`src/rtl/mealy_ctrl_pkg.sv`:
```
// mealy_ctrl_pkg: shared types and default widths for the Mealy step controller
package mealy_ctrl_pkg;
  localparam int DEPTH_DEF = 16;
  localparam int SW_W_DEF = 2;
  localparam int ST_W_DEF = 3;
  typedef enum logic [2:0] {IDLE, INIT, APPLY, WAIT_BTN, STEP, CHECK, DONE} ctrl_state_t;
  typedef struct packed {
    logic [SW_W_DEF-1:0] sw;
    logic [ST_W_DEF-1:0] state;
    logic                out;
  } prog_entry_t;
endpackage

```
`src/rtl/mealy_prog_mem.sv`:
```
// mealy_prog_mem: program entry register file, sync write, two async read ports
module mealy_prog_mem import mealy_ctrl_pkg::*; #(
  parameter int DEPTH = DEPTH_DEF,
  parameter int AW = $clog2(DEPTH)
) (
  input  logic          clk,
  input  logic          we,
  input  logic [AW-1:0] wr_addr,
  input  prog_entry_t   wr_data,
  input  logic [AW-1:0] rd_addr,
  output prog_entry_t   rd_data,
  input  logic [AW-1:0] sw_addr,
  output prog_entry_t   sw_data
);
  prog_entry_t mem [DEPTH];
  always_ff @(posedge clk)
    if (we) mem[wr_addr] <= wr_data;
  assign rd_data = mem[rd_addr];
  assign sw_data = mem[sw_addr];
endmodule

```
`src/rtl/mealy_step_ctrl.sv`:
```
// mealy_step_ctrl: steps a Mealy machine through a programmed list and checks each result
module mealy_step_ctrl import mealy_ctrl_pkg::*; #(
  parameter int DEPTH = DEPTH_DEF,
  parameter int SW_W = SW_W_DEF,
  parameter int ST_W = ST_W_DEF,
  parameter int AW = $clog2(DEPTH)
) (
  input  logic            clk,
  input  logic            reset,
  input  logic            prog_we,
  input  logic [AW-1:0]   prog_addr,
  input  logic [SW_W-1:0] prog_sw,
  input  logic [ST_W-1:0] prog_state,
  input  logic            prog_out,
  input  logic [ST_W-1:0] init_state,
  input  logic [AW:0]     len,
  input  logic            start,
  input  logic            single,
  input  logic            step_btn,
  output logic [SW_W-1:0] fsm_sw,
  output logic            fsm_ctrl,
  output logic            fsm_reset,
  output logic [ST_W-1:0] fsm_state_init,
  input  logic [ST_W-1:0] fsm_state,
  input  logic            fsm_out,
  output logic            busy,
  output logic            done,
  output logic            pass,
  output logic [AW:0]     err_cnt,
  output logic [AW-1:0]   err_idx,
  output logic [AW-1:0]   cur_idx
);
  ctrl_state_t state_q, state_d;
  logic [AW:0] len_q, err_d;
  logic [AW-1:0] idx_d, eidx_d;
  logic [SW_W-1:0] sw_d;
  logic single_q, btn_q, idle, mismatch, last;
  prog_entry_t wr_ent, chk_ent, sw_ent;
  assign wr_ent = '{sw: prog_sw, state: prog_state, out: prog_out};
  mealy_prog_mem #(.DEPTH(DEPTH), .AW(AW)) u_mem (
    .clk(clk), .we(prog_we && !busy), .wr_addr(prog_addr), .wr_data(wr_ent),
    .rd_addr(cur_idx), .rd_data(chk_ent), .sw_addr(idx_d), .sw_data(sw_ent)
  );
  assign idle = state_q == IDLE || state_q == DONE;
  assign mismatch = {fsm_state, fsm_out} != {chk_ent.state, chk_ent.out};
  assign last = ({1'b0, cur_idx} + (AW+1)'(1)) == len_q;
  // fsm_sw is loaded from the entry the next state will apply, so it is valid from APPLY on
  always_comb begin
    state_d = state_q;
    idx_d = cur_idx;
    err_d = err_cnt;
    eidx_d = err_idx;
    sw_d = fsm_sw;
    case (state_q)
      IDLE, DONE: if (start) begin
        state_d = INIT;
        idx_d = '0;
        err_d = '0;
        eidx_d = '0;
      end
      INIT: begin
        state_d = len_q == '0 ? DONE : APPLY;
        sw_d = len_q == '0 ? fsm_sw : sw_ent.sw;
      end
      APPLY: state_d = single_q ? WAIT_BTN : STEP;
      WAIT_BTN: state_d = step_btn && !btn_q ? STEP : WAIT_BTN;
      STEP: state_d = CHECK;
      CHECK: begin
        err_d = err_cnt + (AW+1)'(mismatch);
        eidx_d = mismatch && err_cnt == '0 ? cur_idx : err_idx;
        state_d = last ? DONE : APPLY;
        idx_d = last ? cur_idx : cur_idx + AW'(1);
        sw_d = last ? fsm_sw : sw_ent.sw;
      end
      default: state_d = IDLE;
    endcase
  end
  always_ff @(posedge clk) begin
    btn_q <= step_btn;
    if (reset) begin
      state_q <= IDLE;
      cur_idx <= '0;
      err_cnt <= '0;
      err_idx <= '0;
      fsm_sw <= '0;
      fsm_reset <= 1'b0;
      fsm_ctrl <= 1'b0;
      fsm_state_init <= '0;
      busy <= 1'b0;
      done <= 1'b0;
      pass <= 1'b0;
      len_q <= '0;
      single_q <= 1'b0;
    end else begin
      state_q <= state_d;
      cur_idx <= idx_d;
      err_cnt <= err_d;
      err_idx <= eidx_d;
      fsm_sw <= sw_d;
      fsm_reset <= state_d == INIT;
      fsm_ctrl <= state_d == STEP;
      busy <= !(state_d == IDLE || state_d == DONE);
      done <= state_d == DONE;
      pass <= state_d == DONE && err_d == '0;
      if (idle && start) begin
        fsm_state_init <= init_state;
        len_q <= len;
        single_q <= single;
      end
    end
  end
endmodule

```
`config.mk`:
```
export PLATFORM = ihp-sg13g2
export DESIGN_NAME = mealy_step_ctrl
export DESIGN_NICKNAME = d
export VERILOG_FILES = /design/src/rtl/mealy_ctrl_pkg.sv /design/src/rtl/mealy_prog_mem.sv /design/src/rtl/mealy_step_ctrl.sv
export SDC_FILE = /design/constraint.sdc
export NUM_CORES = 1
export LEC_CHECK = 0
export ABC_CLOCK_PERIOD_IN_PS = 2270
export BUFFER_PORTS_ARGS = -buffer_cell sg13g2_buf_2
export CAP_MARGIN = 20
export CELL_PAD_IN_SITES_DETAIL_PLACEMENT = 0
export CELL_PAD_IN_SITES_GLOBAL_PLACEMENT = 2
export CORE_MARGIN = 20
export CORE_UTILIZATION = 45
export DETAILED_ROUTE_END_ITERATION = 16
export PLACE_DENSITY_LB_ADDON = 0.1
export SYNTH_ARGS = -nofsm -noshare
export SYNTH_HDL_FRONTEND = slang
export SYNTH_HIERARCHICAL = 1
export SYNTH_SLANG_ARGS = --single-unit
```
`constraint.sdc`:
```
create_clock -name clk -period 2.27 [get_ports clk]
set_input_delay 0.227 -clock clk [delete_from_list [all_inputs] [get_ports clk]]
set_output_delay 0.227 -clock clk [all_outputs]
set_load 0.03 [all_outputs]
```
`ihp-sg13g2_excerpts/config.mk`:
```
# Some lines of ihp-sg13g2/config.mk
# A value set with ?= is a default, which the design's own settings replace.
export DONT_USE_CELLS += \
sg13g2_lgcp_1 \
sg13g2_sighold \
sg13g2_slgcp_1 \
sg13g2_dfrbp_2
export IO_PLACER_V ?= Metal2
export IO_PLACER_H ?= Metal3
export CORE_MARGIN ?= 17.5
export PLACE_DENSITY ?= 0.65
export MIN_ROUTING_LAYER    ?= Metal2
export MAX_ROUTING_LAYER    ?= Metal5
```
`ihp-sg13g2_excerpts/tech.lef`:
```
# Some lines of ihp-sg13g2/lef/sg13g2_tech.lef
LAYER Metal1
  TYPE ROUTING ;
  DIRECTION HORIZONTAL ;
  PITCH 0.42 ;
  WIDTH 0.16 ;
END Metal1
LAYER Metal2
  TYPE ROUTING ;
  DIRECTION VERTICAL ;
  PITCH 0.48 ;
  WIDTH 0.20 ;
END Metal2
LAYER Metal3
  TYPE ROUTING ;
  DIRECTION HORIZONTAL ;
  PITCH 0.42 ;
  WIDTH 0.20 ;
END Metal3
LAYER Metal4
  TYPE ROUTING ;
  DIRECTION VERTICAL ;
  PITCH 0.48 ;
  WIDTH 0.20 ;
END Metal4
LAYER Metal5
  TYPE ROUTING ;
  DIRECTION HORIZONTAL ;
  PITCH 0.42 ;
  WIDTH 0.20 ;
END Metal5
# Some lines of ihp-sg13g2/lef/sg13g2_stdcell.lef
SITE CoreSite
  CLASS CORE ;
  SIZE 0.48 BY 3.78 ;
END CoreSite
```
`ihp-sg13g2_excerpts/setRC.tcl`:
```
# Some lines of ihp-sg13g2/setRC.tcl
# Resistance in kohm and capacitance in pF, per um of wire. Final timing uses extracted values instead.
set_layer_rc -layer Metal2 -resistance 2.53519E-03 -capacitance 1.69121E-04
set_layer_rc -layer Metal3 -resistance 1.54329E-03 -capacitance 1.82832E-04
set_layer_rc -layer Metal4 -resistance 6.31424E-04 -capacitance 1.66454E-04
set_layer_rc -layer Metal5 -resistance 6.84051E-04 -capacitance 8.57431E-05
set_wire_rc -signal -resistance 2.07259E-03 -capacitance 1.73072E-04
set_wire_rc -clock -resistance 2.48603E-03 -capacitance 1.44812E-04
```
`ihp-sg13g2_excerpts/cells.lib`:
```
/* Excerpt of the cell library that the flow read, with its values unchanged. It holds, for a
   selection of cell families, the type with the most total area after synthesis of run 1. It also
   covers part of the worst setup path after layout of run 1. Some of that path's arcs have their
   delay table, with only the index points near the path's slews and loads. Of an arc's conditions,
   only those that set its delay on the path are kept. Further tables are examples, with their first
   few index points only. Other cells, attributes and tables are omitted. */
/* ihp-sg13g2/lib/sg13g2_stdcell_typ_1p20V_25C.lib */
library (sg13g2_stdcell_typ_1p20V_25C) {
  delay_model : table_lookup;
  capacitive_load_unit (1,pf);
  leakage_power_unit : "1pW";
  time_unit : "1ns";
  voltage_unit : "1V";
  nom_temperature : 25;
  nom_voltage : 1.2;
  operating_conditions (sg13g2_stdcell_typ_1p20V_25C) {
    process : 1;
    temperature : 25;
    voltage : 1.2;
  }
  lu_table_template (TIMING_DELAY_7x7ds1) {
    variable_1 : input_net_transition;
    variable_2 : total_output_net_capacitance;
  }
  power_lut_template (passive_POWER_7x1ds1) {
    variable_1 : input_transition_time;
  }
  cell (sg13g2_a22oi_1) {
    area : 10.8486;
    pin (Y) {
      direction : "output";
      function : "!((A1*A2)+(B1*B2))";
      timing () {
        related_pin : "B1";
        timing_sense : negative_unate;
        timing_type : combinational;
        when : "(A1 * !A2)";
        cell_rise (TIMING_DELAY_7x7ds1) {
          index_1 ("0.0186, 0.0966");
          index_2 ("0.001, 0.0234, 0.039");
          values ( \
            "0.0570122, 0.189285, 0.279486", \
            "0.0875936, 0.225227, 0.315707" \
          );
        }
      }
    }
    pin (A1) {
      direction : "input";
      capacitance : 0.00310361;
    }
    pin (A2) {
      direction : "input";
      capacitance : 0.00309569;
    }
    pin (B1) {
      direction : "input";
      capacitance : 0.00303787;
    }
    pin (B2) {
      direction : "input";
      capacitance : 0.00301539;
    }
  }
  cell (sg13g2_dfrbpq_1) {
    area : 48.9888;
    cell_leakage_power : 510.516;
    pin (Q) {
      direction : "output";
      function : "IQ";
      timing () {
        related_pin : "CLK";
        timing_sense : non_unate;
        timing_type : rising_edge;
        cell_rise (TIMING_DELAY_7x7ds1) {
          index_1 ("0.0186, 0.0966");
          index_2 ("0.0234, 0.039");
          values ( \
            "0.221556, 0.264872", \
            "0.259702, 0.303134" \
          );
        }
      }
    }
    pin (CLK) {
      direction : "input";
      capacitance : 0.00276968;
      internal_power () {
        rise_power (passive_POWER_7x1ds1) {
          index_1 ("0.0186, 0.0966");
          values ( \
            "0.0110468, 0.0106605" \
          );
        }
      }
    }
    pin (D) {
      direction : "input";
      capacitance : 0.00141962;
    }
    pin (RESET_B) {
      direction : "input";
      capacitance : 0.00508666;
    }
    ff (IQ,IQN) {
      clear : "RESET_B'";
      clocked_on : "CLK";
      next_state : "D";
    }
  }
  cell (sg13g2_inv_1) {
    area : 5.4432;
    pin (Y) {
      direction : "output";
      function : "!(A)";
      timing () {
        related_pin : "A";
        timing_sense : negative_unate;
        timing_type : combinational;
        cell_rise (TIMING_DELAY_7x7ds1) {
          index_1 ("0.0186, 0.0966");
          index_2 ("0.039, 0.0648, 0.108");
          values ( \
            "0.128137, 0.199515, 0.318905", \
            "0.172342, 0.243951, 0.363448" \
          );
        }
      }
    }
    pin (A) {
      direction : "input";
      capacitance : 0.00286745;
    }
  }
  cell (sg13g2_mux2_1) {
    area : 18.144;
    cell_leakage_power : 246.339;
    pin (X) {
      direction : "output";
      function : "(!S*A0)+(S*A1)";
    }
    pin (A0) {
      direction : "input";
      capacitance : 0.00278055;
    }
    pin (A1) {
      direction : "input";
      capacitance : 0.00288461;
    }
    pin (S) {
      direction : "input";
      capacitance : 0.00505031;
    }
  }
  cell (sg13g2_mux4_1) {
    area : 38.1024;
    pin (X) {
      direction : "output";
      function : "(A0*(!S0*!S1))+(A1*(S0*!S1))+(A2*(!S0*S1))+(A3*(S0*S1))";
      timing () {
        related_pin : "S0";
        timing_sense : negative_unate;
        timing_type : combinational;
        when : "(A2 * !A3 * S1)";
        cell_fall (TIMING_DELAY_7x7ds1) {
          index_1 ("0.174, 0.3294, 0.6408");
          index_2 ("0.001, 0.0234");
          values ( \
            "0.259685, 0.3404", \
            "0.296848, 0.377372", \
            "0.352369, 0.433161" \
          );
        }
      }
    }
    pin (A0) {
      direction : "input";
      capacitance : 0.0027824;
    }
    pin (A1) {
      direction : "input";
      capacitance : 0.00275974;
    }
    pin (A2) {
      direction : "input";
      capacitance : 0.00278105;
    }
    pin (A3) {
      direction : "input";
      capacitance : 0.00284281;
    }
    pin (S0) {
      direction : "input";
      capacitance : 0.00824878;
    }
    pin (S1) {
      direction : "input";
      capacitance : 0.00501805;
    }
  }
  cell (sg13g2_nand2_1) {
    area : 7.2576;
    cell_leakage_power : 81.2456;
    pin (Y) {
      direction : "output";
      function : "!(A*B)";
    }
    pin (A) {
      direction : "input";
      capacitance : 0.00288593;
    }
    pin (B) {
      direction : "input";
      capacitance : 0.00297812;
    }
  }
  cell (sg13g2_nand3_1) {
    area : 9.072;
    pin (Y) {
      direction : "output";
      function : "!(A*B*C)";
      timing () {
        related_pin : "B";
        timing_sense : negative_unate;
        timing_type : combinational;
        cell_fall (TIMING_DELAY_7x7ds1) {
          index_1 ("0.0966, 0.174, 0.3294");
          index_2 ("0.001, 0.0234, 0.039");
          values ( \
            "0.0793009, 0.223065, 0.316535", \
            "0.0964369, 0.254611, 0.349713", \
            "0.119542, 0.308527, 0.411013" \
          );
        }
      }
    }
    pin (A) {
      direction : "input";
      capacitance : 0.00287977;
    }
    pin (B) {
      direction : "input";
      capacitance : 0.00300949;
    }
    pin (C) {
      direction : "input";
      capacitance : 0.00297917;
    }
  }
  cell (sg13g2_nor3_2) {
    area : 16.3296;
    pin (Y) {
      direction : "output";
      function : "!(A+B+C)";
      timing () {
        related_pin : "A";
        timing_sense : negative_unate;
        timing_type : combinational;
        cell_fall (TIMING_DELAY_7x7ds1) {
          index_1 ("0.0186, 0.0966, 0.174");
          index_2 ("0.001, 0.0468");
          values ( \
            "0.0262725, 0.0810748", \
            "0.0566135, 0.128272", \
            "0.0743555, 0.164919" \
          );
        }
      }
    }
    pin (A) {
      direction : "input";
      capacitance : 0.00575969;
    }
    pin (B) {
      direction : "input";
      capacitance : 0.0057518;
    }
    pin (C) {
      direction : "input";
      capacitance : 0.00557185;
    }
  }
  cell (sg13g2_o21ai_1) {
    area : 9.072;
    pin (Y) {
      direction : "output";
      function : "!((A1+A2)*B1)";
      timing () {
        related_pin : "A2";
        timing_sense : negative_unate;
        timing_type : combinational;
        cell_rise (TIMING_DELAY_7x7ds1) {
          index_1 ("0.0186, 0.0966, 0.174");
          index_2 ("0.001, 0.0234");
          values ( \
            "0.0584838, 0.216364", \
            "0.0878974, 0.251992", \
            "0.108542, 0.286795" \
          );
        }
      }
    }
    pin (A1) {
      direction : "input";
      capacitance : 0.00337155;
    }
    pin (A2) {
      direction : "input";
      capacitance : 0.0033406;
    }
    pin (B1) {
      direction : "input";
      capacitance : 0.00320963;
    }
  }
}
```
Word level (Yosys, flattened, before mapping)
Memories as Yosys holds them, arrays and structs flattened. A register that Yosys moved wholly into a read port is not among the register bits.
Cells that the tools add are included.

storage, ports and cells
  register bits after elaboration = 33
  bits in writable memories = 96
  input port bits = 28
  output and inout bits = 23
  word-level logic and storage cells = 73
  memories kept = 1

memories
  name       depth  width  read ports  clocked after Yosys merged registers in  write ports  RTL line              source
  u_mem.mem  16     6      2           1                                        1            mealy_prog_mem.sv:15  prog_entry_t mem [DEPTH];

cells by class
  add/sub/neg operators = 3
  equality and inequality tests = 15
  mux-type cells = 20
  reductions and logical operators = 20

operators by type and width
  kind                                                 count
  2-to-1 mux 4 bit                                     5
  one-hot mux 3 bit (6 select lines)                   1
  one-hot mux 4 bit (2 select lines)                   2
  equality test 3 bit, second input constant           5
  zero test 5 bit                                      3
  2-to-1 mux 3 bit                                     5
  one-hot mux 5 bit (2 select lines)                   1
  != test 2 bit, second input constant                 4
  equality test 3 x 1 -> 1 bit, second input constant  2
  equality test 3 x 2 -> 1 bit, second input constant  2
  zero test 3 bit                                      2
  AND reduction 3 bit                                  2
  adder 4 x 1 -> 5 bit, second input constant          1
  adder 5 x 1 -> 5 bit                                 1
  equality test 5 bit                                  1
  logical AND 1 bit                                    5
  2-to-1 mux 5 bit                                     1
  adder 4 x 1 -> 4 bit, second input constant          1
  2-to-1 mux 2 bit                                     2
  != test 4 bit                                        1
  one-hot mux 2 bit (2 select lines)                   1
  nonzero test 2 bit                                   2
  zero test 1 bit                                      3
  logical OR 1 bit                                     2
  other kinds (2)                                      3

Longest topological paths before layout
Gate-level depths: netlist of run 1.

  depth after elaboration = 7
  mapped depth = 14
  depth with buffers taken out = 11

By module
Netlist of run 1, hierarchy kept.

by module, submodules not included
  module           instances  cells each  area each (um2)  seq. area each (um2)
  mealy_prog_mem   1          340         9397.7           4702.9
  mealy_step_ctrl  1          207         3285.8           1616.6

Worst setup path after synthesis of run 1
Ideal clock, no wire load.

  path type = register to register
  from = reg cur_idx[1]
  to = reg fsm_sw[0]
  setup time = 0.126 ns
  data arrival time = 1.968 ns
  data required time = 2.144 ns
  slack = 0.176 ns
  stages on the path, launching flop included = 14
  path buffers = 2
  period minus slack after synthesis = 2.094 ns
  cell sequence = dfrbpq_1 nand3_1 nor4_2 nor3_2 o21ai_1 mux2_2 inv_1 buf_2 buf_4 mux4_1 a22oi_1 nand2_1 nand3_1 a21oi_1

RTL lines
  element                 RTL line               source
  from (decl)             mealy_step_ctrl.sv:31  output logic [AW-1:0] cur_idx
  from (signal assigned)  mealy_step_ctrl.sv:96  cur_idx <= idx_d;
  to (signal assigned)    mealy_step_ctrl.sv:99  fsm_sw <= sw_d;
  to (decl)               mealy_step_ctrl.sv:20  output logic [SW_W-1:0] fsm_sw,

Cells and area after synthesis of run 1, for the excerpt's cell types
cells by type
  cell type                      count  area (um2)
  dfrbpq_1                       129    6319.6
  mux2_1                         101    1832.5
  mux4_1                         48     1828.9
  nand2_1                        49     355.6
  a22oi_1                        27     292.9
  nand3_1                        14     127.0
  nor3_2                         7      114.3
  o21ai_1                        5      45.4
  inv_1                          6      32.7
  types not in the excerpt (31)  161    1734.6
  total                          547    12683.4

Slew, load and delay along the final worst setup path of run 1
Extracted parasitics: loads include the wires, and delays are computed at the effective capacitance, not at the whole load.

start of the path
  path type = register to register
  launch clock arrival = 0.3641 ns

arc by arc
  cell type  pins    edges       wire delay to the input (ns)  slew at the input (ns)  load (pF)  arc delay (ns)
  dfrbpq_1   CLK->Q  rise->rise  0.0000                        0.0250                  0.0329     0.2508
  nand3_1    B->Y    rise->fall  0.0002                        0.1388                  0.0187     0.2082
  nor4_2     D->Y    fall->rise  0.0002                        0.1827                  0.0060     0.1375
  nor3_2     A->Y    rise->fall  0.0000                        0.1301                  0.0198     0.0969
  o21ai_1    A2->Y   fall->rise  0.0003                        0.0640                  0.0144     0.1719
  mux2_2     S->X    rise->fall  0.0002                        0.1731                  0.0080     0.2263
  inv_1      A->Y    fall->rise  0.0001                        0.0435                  0.0606     0.2016
  mux4_1     S0->X   rise->fall  0.0011                        0.2482                  0.0163     0.3321
  a22oi_1    B1->Y   fall->rise  0.0004                        0.0831                  0.0053     0.1084
  nand2_1    B->Y    rise->fall  0.0001                        0.0900                  0.0041     0.0720
  nand3_1    A->Y    fall->rise  0.0000                        0.0452                  0.0044     0.0444
  a21oi_1    A1->Y   rise->fall  0.0000                        0.0425                  0.0027     0.0559

at the end point
  data arrival time = 2.2728 ns
  data required time = 2.5086 ns
  slack = 0.2358 ns

==> flow_metrics.env, run 1 <==
export IMPL_postSynthCellCount=505
export IMPL_average_via_count_per_standard_cell=5.78
export IMPL_crit_path_end_kind="flip-flop"
export IMPL_worst_slew_margin_rel=0.814
export IMPL_leakage_nw=753
export IMPL_floorplan_io_pins=51
export IMPL_route_final_wire_length_um=20700
export IMPL_vdd_drop_max_v=0.00687
export IMPL_clk_insertion_delay_late_ns=0.36
export IMPL_critical_setup_path_class="reg2reg"
export IMPL_post_route_cells_drive_above_1_share=0.181
export IMPL_fanout_violations=1
export IMPL_crit_path_cell_trace="nand3_1 -> nor4_2 -> nor3_2 -> o21ai_1 -> mux2_2 -> inv_1 -> mux4_1 -> a22oi_1 -> nand2_1 -> nand3_1 -> a21oi_1"
export IMPL_via_count=4218
export IMPL_grt_pass1_wl_um=32100
export IMPL_worst_ep_required_time_ns=2.51
export IMPL_placedCellCount=679
export IMPL_clock_power_share=0.384
export IMPL_cts_sink_count=129
export IMPL_internal_power_summed_over_all_cells_mw=6.27
export IMPL_dieHeight_um=201
export IMPL_cts_buffers_inserted=49
export IMPL_gp_routability_congestion=0.481
export IMPL_worst_path_buf_inv=1
export IMPL_slew_at_the_pin_closest_to_its_max_slew_limit_ns=0.467
export IMPL_die_area_mm2=0.0402
export IMPL_fmax_ghz=0.492
export IMPL_drc_errors=0
export IMPL_wl_per_cell_um=28.4
export IMPL_syn_area_mm2=0.0116
export IMPL_maxCapViolCount=0
export IMPL_core_area_mm2=0.0248
export IMPL_setup_violations_final=0
export IMPL_timing_final_crit_period_ns=2.03
export IMPL_comb_power_frac=0.097
export IMPL_dp_worst_setup_slack_ns=0.142
export IMPL_grt_start_max_net_pins=17
export IMPL_die_x_um=201
export IMPL_switchingPower_mw=1.33
export IMPL_cp_common_cell="sg13g2_nand3_1"
export IMPL_gr_usage_all_layers=0.0715
export IMPL_worst_path_max_fanout=7
export IMPL_grt_antenna_before_repair=0
export IMPL_port_buffers=50
export IMPL_timing_final_crit_share=0.896
export IMPL_outcome="finished, violations left"
export IMPL_stdcell_count=730
export IMPL_yosys_warnings=4
export IMPL_avgSynthCellArea_um2=23.0
export IMPL_tapcell_inserted=0
export IMPL_p_per_area_mw_per_mm2=530
export IMPL_maxSlewViolCount=0
export IMPL_antenna_cells=0
export IMPL_placed_cell_area_mm2=0.0128
export IMPL_core_rowCount=41
export IMPL_clk_pin_slew_worst_paths_ns=0.03
export IMPL_area_growth_pct=23.5
export IMPL_critPathMaxStageDelay_ns=0.33
export IMPL_hold_path_class="in2reg"
export IMPL_crit_start_category="flip-flop"
export IMPL_switching_share_of_total_power=0.175
export IMPL_length_of_the_first_detailed_routing_pass_in_iterations=6
export IMPL_grt_overflow=0
export IMPL_fin_skew_ns=0.00305
export IMPL_cts_root_buffer_cell="sg13g2_buf_8"
export IMPL_finalHoldViolations=0
export IMPL_effective_utilization_at_floorplan=0.467
export IMPL_clock_tree_htree_level_count=5
export IMPL_fin_hold_ws_ns=0.0344
export IMPL_final_critical_path_setup_slack_ns=0.236
export IMPL_final_net_count=759
export IMPL_dp_final_hpwl_um=15400
export IMPL_number_of_global_route_vias_before_repair=4504
export IMPL_layout_cell_area_non_filler_mm2=0.0143
export IMPL_p_seq_frac=0.520
export IMPL_finalSetupTns_ns=0
export IMPL_failed_checks="max-fanout violations"
export IMPL_drt_first_iter_violations=143
export IMPL_cts_path_max_buffers=3
export IMPL_timing_critical_path_slowest_stage_cell="sg13g2_mux4_1"
export IMPL_arrival_time_reported_for_the_critical_path_endpoint_ns=2.27
export IMPL_category_of_cells_accounting_for_the_largest_share_of_critical_path_delay="simple AND/OR/NAND/NOR gates"
export IMPL_grt_setup_unrepaired="false"
export IMPL_drtAntennaViolNets=0
export IMPL_cts_tree="done"
routing by layer:
metal	vias up	track usage	wire, um	part of all wire
Metal3	35	0.104	8510	0.41
Metal1	2258	-	-	-
Metal2	1925	0.191	12100	0.58
Metal4	0	0	136	0.0066
Metal5	-	0	0	0
registers in the layout (all words and copies together), names as in the netlist:
signal / cells
u_mem/mem: 96
err_cnt: 5
len_q: 5
cur_idx: 4
err_idx: 4
fsm_state_init: 3
state_q: 3
fsm_sw: 2
btn_q: 1
busy: 1
done: 1
fsm_ctrl: 1
fsm_reset: 1
pass: 1
single_q: 1
worst register-to-register path, stage by stage (launching register included):
cell	delay (ns)
sg13g2_dfrbpq_1	0.25
sg13g2_nand3_1	0.21
sg13g2_nor4_2	0.14
sg13g2_nor3_2	0.10
sg13g2_o21ai_1	0.17
sg13g2_mux2_2	0.23
sg13g2_inv_1	0.20
sg13g2_mux4_1	0.33
sg13g2_a22oi_1	0.11
sg13g2_nand2_1	0.07
sg13g2_nand3_1	0.04
sg13g2_a21oi_1	0.06
path summary, 6_finish.rpt:
check | startpoint | end | slack (ns) | depth (start not counted)
worst max-delay path | cur_idx[0] | fsm_sw[1] | 0.24 | 11
worst min-delay path | init_state[2] | fsm_state_init[2] | 0.03 | 3
worst max register to register | cur_idx[0] | fsm_sw[1] | 0.24 | 11
worst min register to register | fsm_state_init[2] | fsm_state_init[2] | 0.29 | 2
layout by cell type, fill, tap and decap left out, types with 4 or more instances in the layout:
| cell type | count |
|---|---|
| sg13g2_xnor2_1 | 7 |
| sg13g2_nor3_1 | 4 |
| sg13g2_nand2_1 | 43 |
| sg13g2_nor3_2 | 7 |
| sg13g2_nor2b_1 | 13 |
| sg13g2_a21oi_1 | 24 |
| sg13g2_and2_1 | 6 |
| sg13g2_mux2_1 | 101 |
| sg13g2_inv_1 | 7 |
| sg13g2_nand3_1 | 14 |
| sg13g2_nor2_1 | 18 |
| sg13g2_dfrbpq_1 | 129 |
| sg13g2_mux4_1 | 24 |
| sg13g2_a21o_1 | 6 |
| sg13g2_nor2_2 | 9 |
| sg13g2_buf_8 | 33 |
| sg13g2_buf_4 | 4 |
| sg13g2_tiehi | 129 |
| sg13g2_buf_16 | 16 |
| sg13g2_buf_1 | 31 |
| sg13g2_buf_2 | 53 |
| sg13g2_a22oi_1 | 15 |
| sg13g2_o21ai_1 | 5 |
stage by stage:
| stage | util | power, mW |
|---|---|---|
| finish | 0.577 | 7.60 |
| global route | 0.577 | 7.86 |
| global placement | 0.515 | 4.67 |
| floorplan | - | 4.49 |
| CTS | 0.576 | 7.64 |
| detailed placement | 0.515 | 4.70 |
what timing repair did:
action / in CTS / in global routing
gates resized for setup: 0 / 3
endpoints found under the hold margin: 1 / 0
setup endpoints to repair: 0 / 8
hold buffers: 1 / 0
setup buffers: 0 / 0
power by group through the flow:
stage	sequential [mW]	combinational (mW)	clock [mW]
floorplan	3.91	0.575	0
global placement	3.96	0.712	0
detailed placement	3.97	0.728	0
CTS	3.95	0.740	2.95
global route	3.98	0.811	3.07
finish	3.95	0.736	2.91
final cells by class:
type / count / area [um2]
Clock buffer: 49 / 1500
Clock inverter: 1 / 5.44
Fill cell: 1293 / 10500
Inverter: 6 / 32.7
Multi-Input combinational cell: 327 / 4750
Sequential cell: 129 / 6320
Tie cell: 129 / 936
Timing Repair Buffer: 89 / 780
No activity file was read; power rests on OpenSTA's default activity.
==> inputs of run 2 (changes only) <==
--- a/config.mk
+++ b/config.mk
@@ -5,13 +5,13 @@
 export SDC_FILE = /design/constraint.sdc
 export NUM_CORES = 1
 export LEC_CHECK = 0
-export ABC_CLOCK_PERIOD_IN_PS = 2270
+export ABC_CLOCK_PERIOD_IN_PS = 1680
 export BUFFER_PORTS_ARGS = -buffer_cell sg13g2_buf_2
 export CAP_MARGIN = 20
 export CELL_PAD_IN_SITES_DETAIL_PLACEMENT = 0
 export CELL_PAD_IN_SITES_GLOBAL_PLACEMENT = 2
 export CORE_MARGIN = 20
-export CORE_UTILIZATION = 45
+export CORE_UTILIZATION = 41
 export DETAILED_ROUTE_END_ITERATION = 16
 export PLACE_DENSITY_LB_ADDON = 0.1
 export SYNTH_ARGS = -nofsm -noshare
==> constraint.sdc (replaced) <==
create_clock -name clk -period 1.68 [get_ports clk]
set_input_delay 0.168 -clock clk [delete_from_list [all_inputs] [get_ports clk]]
set_output_delay 0.168 -clock clk [all_outputs]
set_load 0.03 [all_outputs]
==> run 2 against run 1 <==
  * The flow finishes with violations (max-fanout violations, negative setup slack)
  * Wire length increased by 5.5%
  * Total power grew 36%
  * Fmax rose by 15%
  * Register-to-register slack worse by 0.33 ns
  * Non-clock buffer count increased by 55
  * Global-route usage fell by 0.19 points
  * Cell count up 7.7%
  * Utilization decreased by 2.3 points
  * Sequential share of layout area down 2.2 points
  * Worst setup slack got worse by 0.33 ns
  * Critical endpoint is now fsm_sw[0]
  * Largest cell class unchanged
==> flow_metrics.env, run 2 (synthesis gave the netlist of run 1 again) <==
export IMPL_comb_power_frac=0.103
export IMPL_fmax_ghz=0.564
export IMPL_dp_final_hpwl_um=16500
export IMPL_critical_path_reg2reg_startpoint="cur_idx[0]"
export IMPL_fin_skew_ns=0.00372
export IMPL_critical_path_depth=13
export IMPL_failed_checks="max-fanout violations, negative setup slack"
export IMPL_drc_errors=0
export IMPL_outcome="finished, violations left"
export IMPL_via_count=4412
export IMPL_number_of_global_route_vias_before_repair=4698
export IMPL_core_rowCount=43
export IMPL_grt_setup_unrepaired="true"
export IMPL_timing_critical_path_slowest_stage_cell="sg13g2_mux2_2"
export IMPL_maxCapViolCount=0
export IMPL_route_final_wire_length_um=21900
export IMPL_most_frequent_cells_in_the_layout="129 x sg13g2_tiehi, 125 x sg13g2_dfrbpq_1, 101 x sg13g2_mux2_1, 62 x sg13g2_buf_1, 57 x sg13g2_buf_2"
export IMPL_drt_first_iter_violations=149
export IMPL_worst_hold_path_endpoint="u_mem/mem[15][1]"
export IMPL_die_area_mm2=0.0433
export IMPL_category_of_cells_accounting_for_the_largest_share_of_critical_path_delay="compound AO/OA/AOI/OAI gates"
export IMPL_worst_slew_margin_rel=0.841
export IMPL_critical_setup_path_class="reg2reg"
export IMPL_area_growth_pct=30.3
export IMPL_regMostFlops="u_mem/mem"
export IMPL_critPathMaxStageDelay_ns=0.22
export IMPL_maxSlewViolCount=0
export IMPL_timing_final_crit_period_ns=1.77
export IMPL_final_seq_area_mm2=0.00633
export IMPL_detailroute_wirelength_metal3_um=9480
export IMPL_core_area_mm2=0.0273
export IMPL_crit_path_cell_trace="and2_2 -> a221oi_1 -> nor3_2 -> o21ai_1 -> buf_2 -> mux2_2 -> inv_8 -> buf_2 -> mux4_1 -> a22oi_1 -> nand2_1 -> nand3_1 -> a21oi_1"
export IMPL_grt_start_max_net_pins=17
export IMPL_floorplan_io_pins=51
export IMPL_cts_sink_count=129
export IMPL_clock_tree_htree_level_count=5
export IMPL_rr_worst_depth=13
export IMPL_cts_root_buffer_cell="sg13g2_buf_8"
export IMPL_fanout_violations=1
export IMPL_worst_path_max_fanout=7
export IMPL_dieHeight_um=208
export IMPL_antenna_cells=0
export IMPL_finalSetupTns_ns=-0.215
export IMPL_route_layer_metal2_wl_um=12200
export IMPL_cts_buffers_inserted=49
export IMPL_worst_path_buf_inv=3
export IMPL_effective_utilization_at_floorplan=0.425
export IMPL_crit_path_end_kind="flip-flop"
export IMPL_arrival_time_reported_for_the_critical_path_endpoint_ns=2.01
export IMPL_final_net_count=814
export IMPL_p_per_area_mw_per_mm2=685
export IMPL_timing_final_crit_share=1.06
export IMPL_die_x_um=208
export IMPL_grt_antenna_before_repair=0
export IMPL_grt_pass1_wl_um=33500
export IMPL_p_seq_frac=0.515
export IMPL_port_buffers=50
export IMPL_slew_at_the_pin_closest_to_its_max_slew_limit_ns=0.397
export IMPL_wl_metal4_um=210
export IMPL_worst_ep_required_time_ns=1.92
export IMPL_switching_share_of_total_power=0.177
export IMPL_post_route_cells_drive_above_1_share=0.212
export IMPL_cts_tree="done"
export IMPL_clock_power_share=0.382
export IMPL_length_of_the_first_detailed_routing_pass_in_iterations=4
export IMPL_crit_start_category="flip-flop"
export IMPL_switchingPower_mw=1.83
export IMPL_final_critical_path_setup_slack_ns=-0.0938
export IMPL_worst_hold_startpoint="prog_state[0]"
export IMPL_leakage_nw=871
export IMPL_grt_overflow=0
export IMPL_r2r_end="fsm_sw[0]"
export IMPL_vdd_drop_max_v=0.0245
export IMPL_cts_path_max_buffers=3
export IMPL_average_via_count_per_standard_cell=5.61
export IMPL_commonest_non_fill_non_tap_cell_in_the_layout="sg13g2_tiehi"
export IMPL_r2r_setup_slk_ns=-0.09
export IMPL_finalHoldViolations=0
export IMPL_instance_count_along_the_most_critical_hold_path=2
export IMPL_gp_routability_congestion=0.481
export IMPL_cp_common_cell="sg13g2_buf_2"
export IMPL_multiInputGateArea_mm2=0.00480
export IMPL_drtAntennaViolNets=0
export IMPL_clk_pin_slew_worst_paths_ns=0.02
export IMPL_tapcell_inserted=0
export IMPL_totalPowerFinal_mw=10.4
export IMPL_largestRegisters="u_mem/mem x96, err_cnt x5, len_q x5"
export IMPL_largest_reg_flops=96
export IMPL_internal_power_summed_over_all_cells_mw=8.53
export IMPL_gr_usage_all_layers=0.0695
export IMPL_hold_path_class="in2reg"
export IMPL_clk_insertion_delay_late_ns=0.37
export IMPL_setup_violations_final=6
export IMPL_wl_per_cell_um=27.8
export IMPL_final_fill_count=1444
[run 2: worst max path at each step]
stage / from / end / slack (ns)
global placement: cur_idx[2] / err_idx[1] / -0.18
finish: cur_idx[0] / fsm_sw[0] / -0.09
global route: cur_idx[2] / fsm_sw[1] / -0.23
detailed placement: cur_idx[0] / err_idx[3] / -0.19
floorplan: cur_idx[1] / fsm_sw[0] / -0.16
CTS: cur_idx[2] / err_cnt[2] / -0.09
[run 2: timing repair]
item                       in CTS  in global routing
setup endpoints to repair      12                 12
pin swaps                      12                 19
gates resized for setup        18                 16
setup buffers                   6                  3
hold endpoints to repair       14                  1
gates cloned                    0                  0
hold buffers                   11                  1
[run 2: final cells by class]
type | count | area share
Clock buffer | 50 | 0.100
Clock inverter | 1 | 0.000360
Inverter | 6 | 0.00300
Multi-Input combinational cell | 327 | 0.318
Sequential cell | 129 | 0.419
Tie cell | 129 | 0.0620
Timing Repair Buffer | 144 | 0.0980
[run 2: stage by stage]
| step | area [um2] | setup WS [ns] | instances | util | hold WS (ns) |
|---|---|---|---|---|---|
| finish | 15100 | -0.0938 | 786 | 0.553 | 0.0270 |
| detailed placement | 13100 | -0.189 | 715 | 0.481 | 0.267 |
| global placement | 13100 | -0.184 | 715 | 0.481 | 0.265 |
| global route | 15100 | -0.230 | 786 | 0.553 | 0.00380 |
| CTS | 15000 | -0.0894 | 783 | 0.549 | 0.00548 |
| floorplan | 12600 | -0.161 | 632 | - | 0.200 |
[run 2: routing by layer]
layer	track usage	vias up	share of wire
Metal1	-	2374	-
Metal2	0.174	1987	0.56
Metal3	0.111	51	0.43
Metal4	0	0	0.0096
Metal5	0	-	0
[run 2: worst reg2reg max path, delay by kind of cell, from the launching register on]
kind / cells / stage delay [ns]
flops: 1 / 0.20
compound gates: 4 / 0.48
mux: 2 / 0.38
simple gates: 4 / 0.32
buf+inv: 3 / 0.27
[run 2: power by group through the flow]
stage	Sequential [mW]	Combinational, mW	Clock (mW)
final	5.33	1.07	3.96
after global placement	5.36	1.02	0
after floorplan	5.29	0.782	0
after global routing	5.39	1.17	4.15
after detailed placement	5.37	1.03	0
after CTS	5.34	1.07	4.00
==> inputs of run 3 (changes only) <==
--- a/config.mk
+++ b/config.mk
@@ -5,13 +5,13 @@
 export SDC_FILE = /design/constraint.sdc
 export NUM_CORES = 1
 export LEC_CHECK = 0
-export ABC_CLOCK_PERIOD_IN_PS = 1680
+export ABC_CLOCK_PERIOD_IN_PS = 2300
 export BUFFER_PORTS_ARGS = -buffer_cell sg13g2_buf_2
 export CAP_MARGIN = 20
 export CELL_PAD_IN_SITES_DETAIL_PLACEMENT = 0
 export CELL_PAD_IN_SITES_GLOBAL_PLACEMENT = 2
-export CORE_MARGIN = 20
-export CORE_UTILIZATION = 41
+export CORE_ASPECT_RATIO = 0.9
+export CORE_UTILIZATION = 48
 export DETAILED_ROUTE_END_ITERATION = 16
 export PLACE_DENSITY_LB_ADDON = 0.1
 export SYNTH_ARGS = -nofsm -noshare
==> constraint.sdc (replaced) <==
create_clock -name clk -period 2.3 [get_ports clk]
set_input_delay 0.23 -clock clk [delete_from_list [all_inputs] [get_ports clk]]
set_output_delay 0.23 -clock clk [all_outputs]
set_load 0.03 [all_outputs]
==> run 3 against run 2 <==
  * The run ends with max-fanout violations unresolved
  * Clock skew increased by 0.0012 ns
  * Sequential cell count unchanged
  * Via count decreased by 6.0%
  * Worst setup slack improved by 0.30 ns
  * Clock power decreased by 28%
  * Largest cell class unchanged
==> flow_metrics.env, run 3 (synthesis gave the netlist of run 1 again) <==
export IMPL_grt_start_max_net_pins=17
export IMPL_gp_routability_congestion=0.508
export IMPL_area_growth_pct=23.1
export IMPL_timing_final_crit_share=0.912
export IMPL_average_via_count_per_standard_cell=5.71
export IMPL_effective_utilization_at_floorplan=0.495
export IMPL_final_fill_count=1160
export IMPL_die_area_mm2=0.0363
export IMPL_category_of_cells_accounting_for_the_largest_share_of_critical_path_delay="simple AND/OR/NAND/NOR gates"
export IMPL_postCtsSetupBuffers=0
export IMPL_post_route_cells_drive_above_1_share=0.176
export IMPL_fin_skew_ns=0.00493
export IMPL_core_area_mm2=0.0234
export IMPL_crit_start_category="flip-flop"
export IMPL_cts_tree="done"
export IMPL_clock_tree_htree_level_count=5
export IMPL_finalSetupTns_ns=0
export IMPL_clk_pin_slew_worst_paths_ns=0.02
export IMPL_totalPowerFinal_mw=7.49
export IMPL_tapcell_inserted=0
export IMPL_timing_critical_path_slowest_stage_cell="sg13g2_buf_1"
export IMPL_wl_per_cell_um=28.5
export IMPL_antenna_cells=0
export IMPL_layout_cell_area_non_filler_mm2=0.0143
export IMPL_gr_usage_all_layers=0.0792
export IMPL_grt_antenna_before_repair=0
export IMPL_crit_path_cell_trace="buf_1 -> mux4_1 -> a22oi_1 -> nand2_1 -> xnor2_1 -> nand4_1 -> and2_1 -> buf_1 -> nand3_1 -> mux2_1 -> nor2_1"
export IMPL_grt_setup_unrepaired="false"
export IMPL_clk_insertion_delay_late_ns=0.37
export IMPL_failed_checks="max-fanout violations"
export IMPL_most_frequent_cells_in_the_layout="129 x sg13g2_dfrbpq_1, 129 x sg13g2_tiehi, 101 x sg13g2_mux2_1, 52 x sg13g2_buf_2, 43 x sg13g2_nand2_1"
export IMPL_drt_first_iter_violations=211
export IMPL_leakage_nw=672
export IMPL_cts_buffers_inserted=49
export IMPL_floorplan_io_pins=51
export IMPL_critPathMaxStageDelay_ns=0.37
export IMPL_grt_overflow=0
export IMPL_p_per_area_mw_per_mm2=525
export IMPL_regMostFlops="u_mem/mem"
export IMPL_number_of_global_route_vias_before_repair=4606
export IMPL_setup_violations_final=0
export IMPL_critical_setup_path_class="reg2reg"
export IMPL_cp_common_cell="sg13g2_buf_1"
export IMPL_outcome="finished, violations left"
export IMPL_cts_sink_count=129
export IMPL_port_buffers=50
export IMPL_route_final_wire_length_um=20700
export IMPL_vdd_drop_max_v=0.00647
export IMPL_dp_final_hpwl_um=15800
export IMPL_maxSlewViolCount=0
export IMPL_largestRegisters="u_mem/mem x96, err_cnt x5, len_q x5"
export IMPL_die_x_um=199
export IMPL_drc_errors=0
export IMPL_via_count=4148
export IMPL_core_rowCount=38
export IMPL_placed_cell_area_mm2=0.0127
export IMPL_grt_pass1_wl_um=32300
export IMPL_hold_path_class="in2reg"
export IMPL_cts_path_max_buffers=3
export IMPL_timing_final_crit_period_ns=2.10
export IMPL_slew_at_the_pin_closest_to_its_max_slew_limit_ns=0.486
export IMPL_length_of_the_first_detailed_routing_pass_in_iterations=4
export IMPL_fanout_violations=1
export IMPL_worst_path_buf_inv=2
export IMPL_dieHeight_um=182
export IMPL_crit_path_end_kind="flip-flop"
export IMPL_fmax_ghz=0.477
export IMPL_worst_ep_required_time_ns=2.54
export IMPL_drtAntennaViolNets=0
export IMPL_arrival_time_reported_for_the_critical_path_endpoint_ns=2.34
export IMPL_maxCapViolCount=0
export IMPL_worst_slew_margin_rel=0.806
export IMPL_final_net_count=755
export IMPL_worst_path_max_fanout=8
export IMPL_largest_reg_flops=96
export IMPL_cts_root_buffer_cell="sg13g2_buf_8"
export IMPL_finalHoldViolations=0
==> run 3: timing repair <==
action / 4_1_cts / 5_1_grt
gates resized for setup: 0 / 1
endpoints found under the setup margin: 0 / 5
hold buffers: 1 / 0
endpoints found under the hold margin: 1 / 0
==> run 3: metrics by stage <==
| step | worst slack [ns] | hold WS, ns | instances | utilization |
|---|---|---|---|---|
| CTS | 0.0797 | 0.0109 | 726 | 0.609 |
| floorplan | 0.315 | 0.262 | 632 | - |
| global placement | 0.177 | 0.288 | 675 | 0.544 |
| detailed placement | 0.101 | 0.296 | 675 | 0.544 |
| finish | 0.201 | 0.0312 | 726 | 0.609 |
| global route | 0.0607 | 0.0145 | 726 | 0.609 |
==> run 3: metal layers <==
metal / vias up / global-route usage / wire, um
Metal3: 39 / 0.141 / 10000
Metal5: - / 0 / 0
Metal1: 2244 / - / -
Metal2: 1865 / 0.179 / 10500
Metal4: 0 / 0.000484 / 223
==> run 3: worst paths after layout <==
check | start | end | slack [ns] | cells after the start
setup / recovery | cur_idx[2] | err_cnt[2] | 0.20 | 11
hold / removal | reset | err_cnt[4] | 0.03 | 2
setup reg to reg | cur_idx[2] | err_cnt[2] | 0.20 | 11
hold reg to reg | err_idx[1] | err_idx[1] | 0.30 | 2
==> run 3: power by group <==
group          switching (mW)  total, mW  internal (mW)
Combinational           0.305      0.721          0.416
Clock                   0.813       2.87           2.06
Sequential              0.184       3.90           3.71
==> run 3: area by class of cell <==
class / instances / area (um2) / area share
Sequential cell: 129 / 6320 / 0.443
Multi-Input combinational cell: 327 / 4750 / 0.333
Clock buffer: 49 / 1500 / 0.105
Tie cell: 129 / 936 / 0.0656
Timing Repair Buffer: 85 / 728 / 0.0510
Inverter: 6 / 32.7 / 0.00229
Clock inverter: 1 / 5.44 / 0.000381
==> run 3: worst register-to-register path, stage delays in order, from the launching register on <==
cell,delay (ns)
sg13g2_dfrbpq_1,0.25
sg13g2_buf_1,0.37
sg13g2_mux4_1,0.33
sg13g2_a22oi_1,0.10
sg13g2_nand2_1,0.08
sg13g2_xnor2_1,0.08
sg13g2_nand4_1,0.18
sg13g2_and2_1,0.14
sg13g2_buf_1,0.14
sg13g2_nand3_1,0.09
sg13g2_mux2_1,0.17
sg13g2_nor2_1,0.05
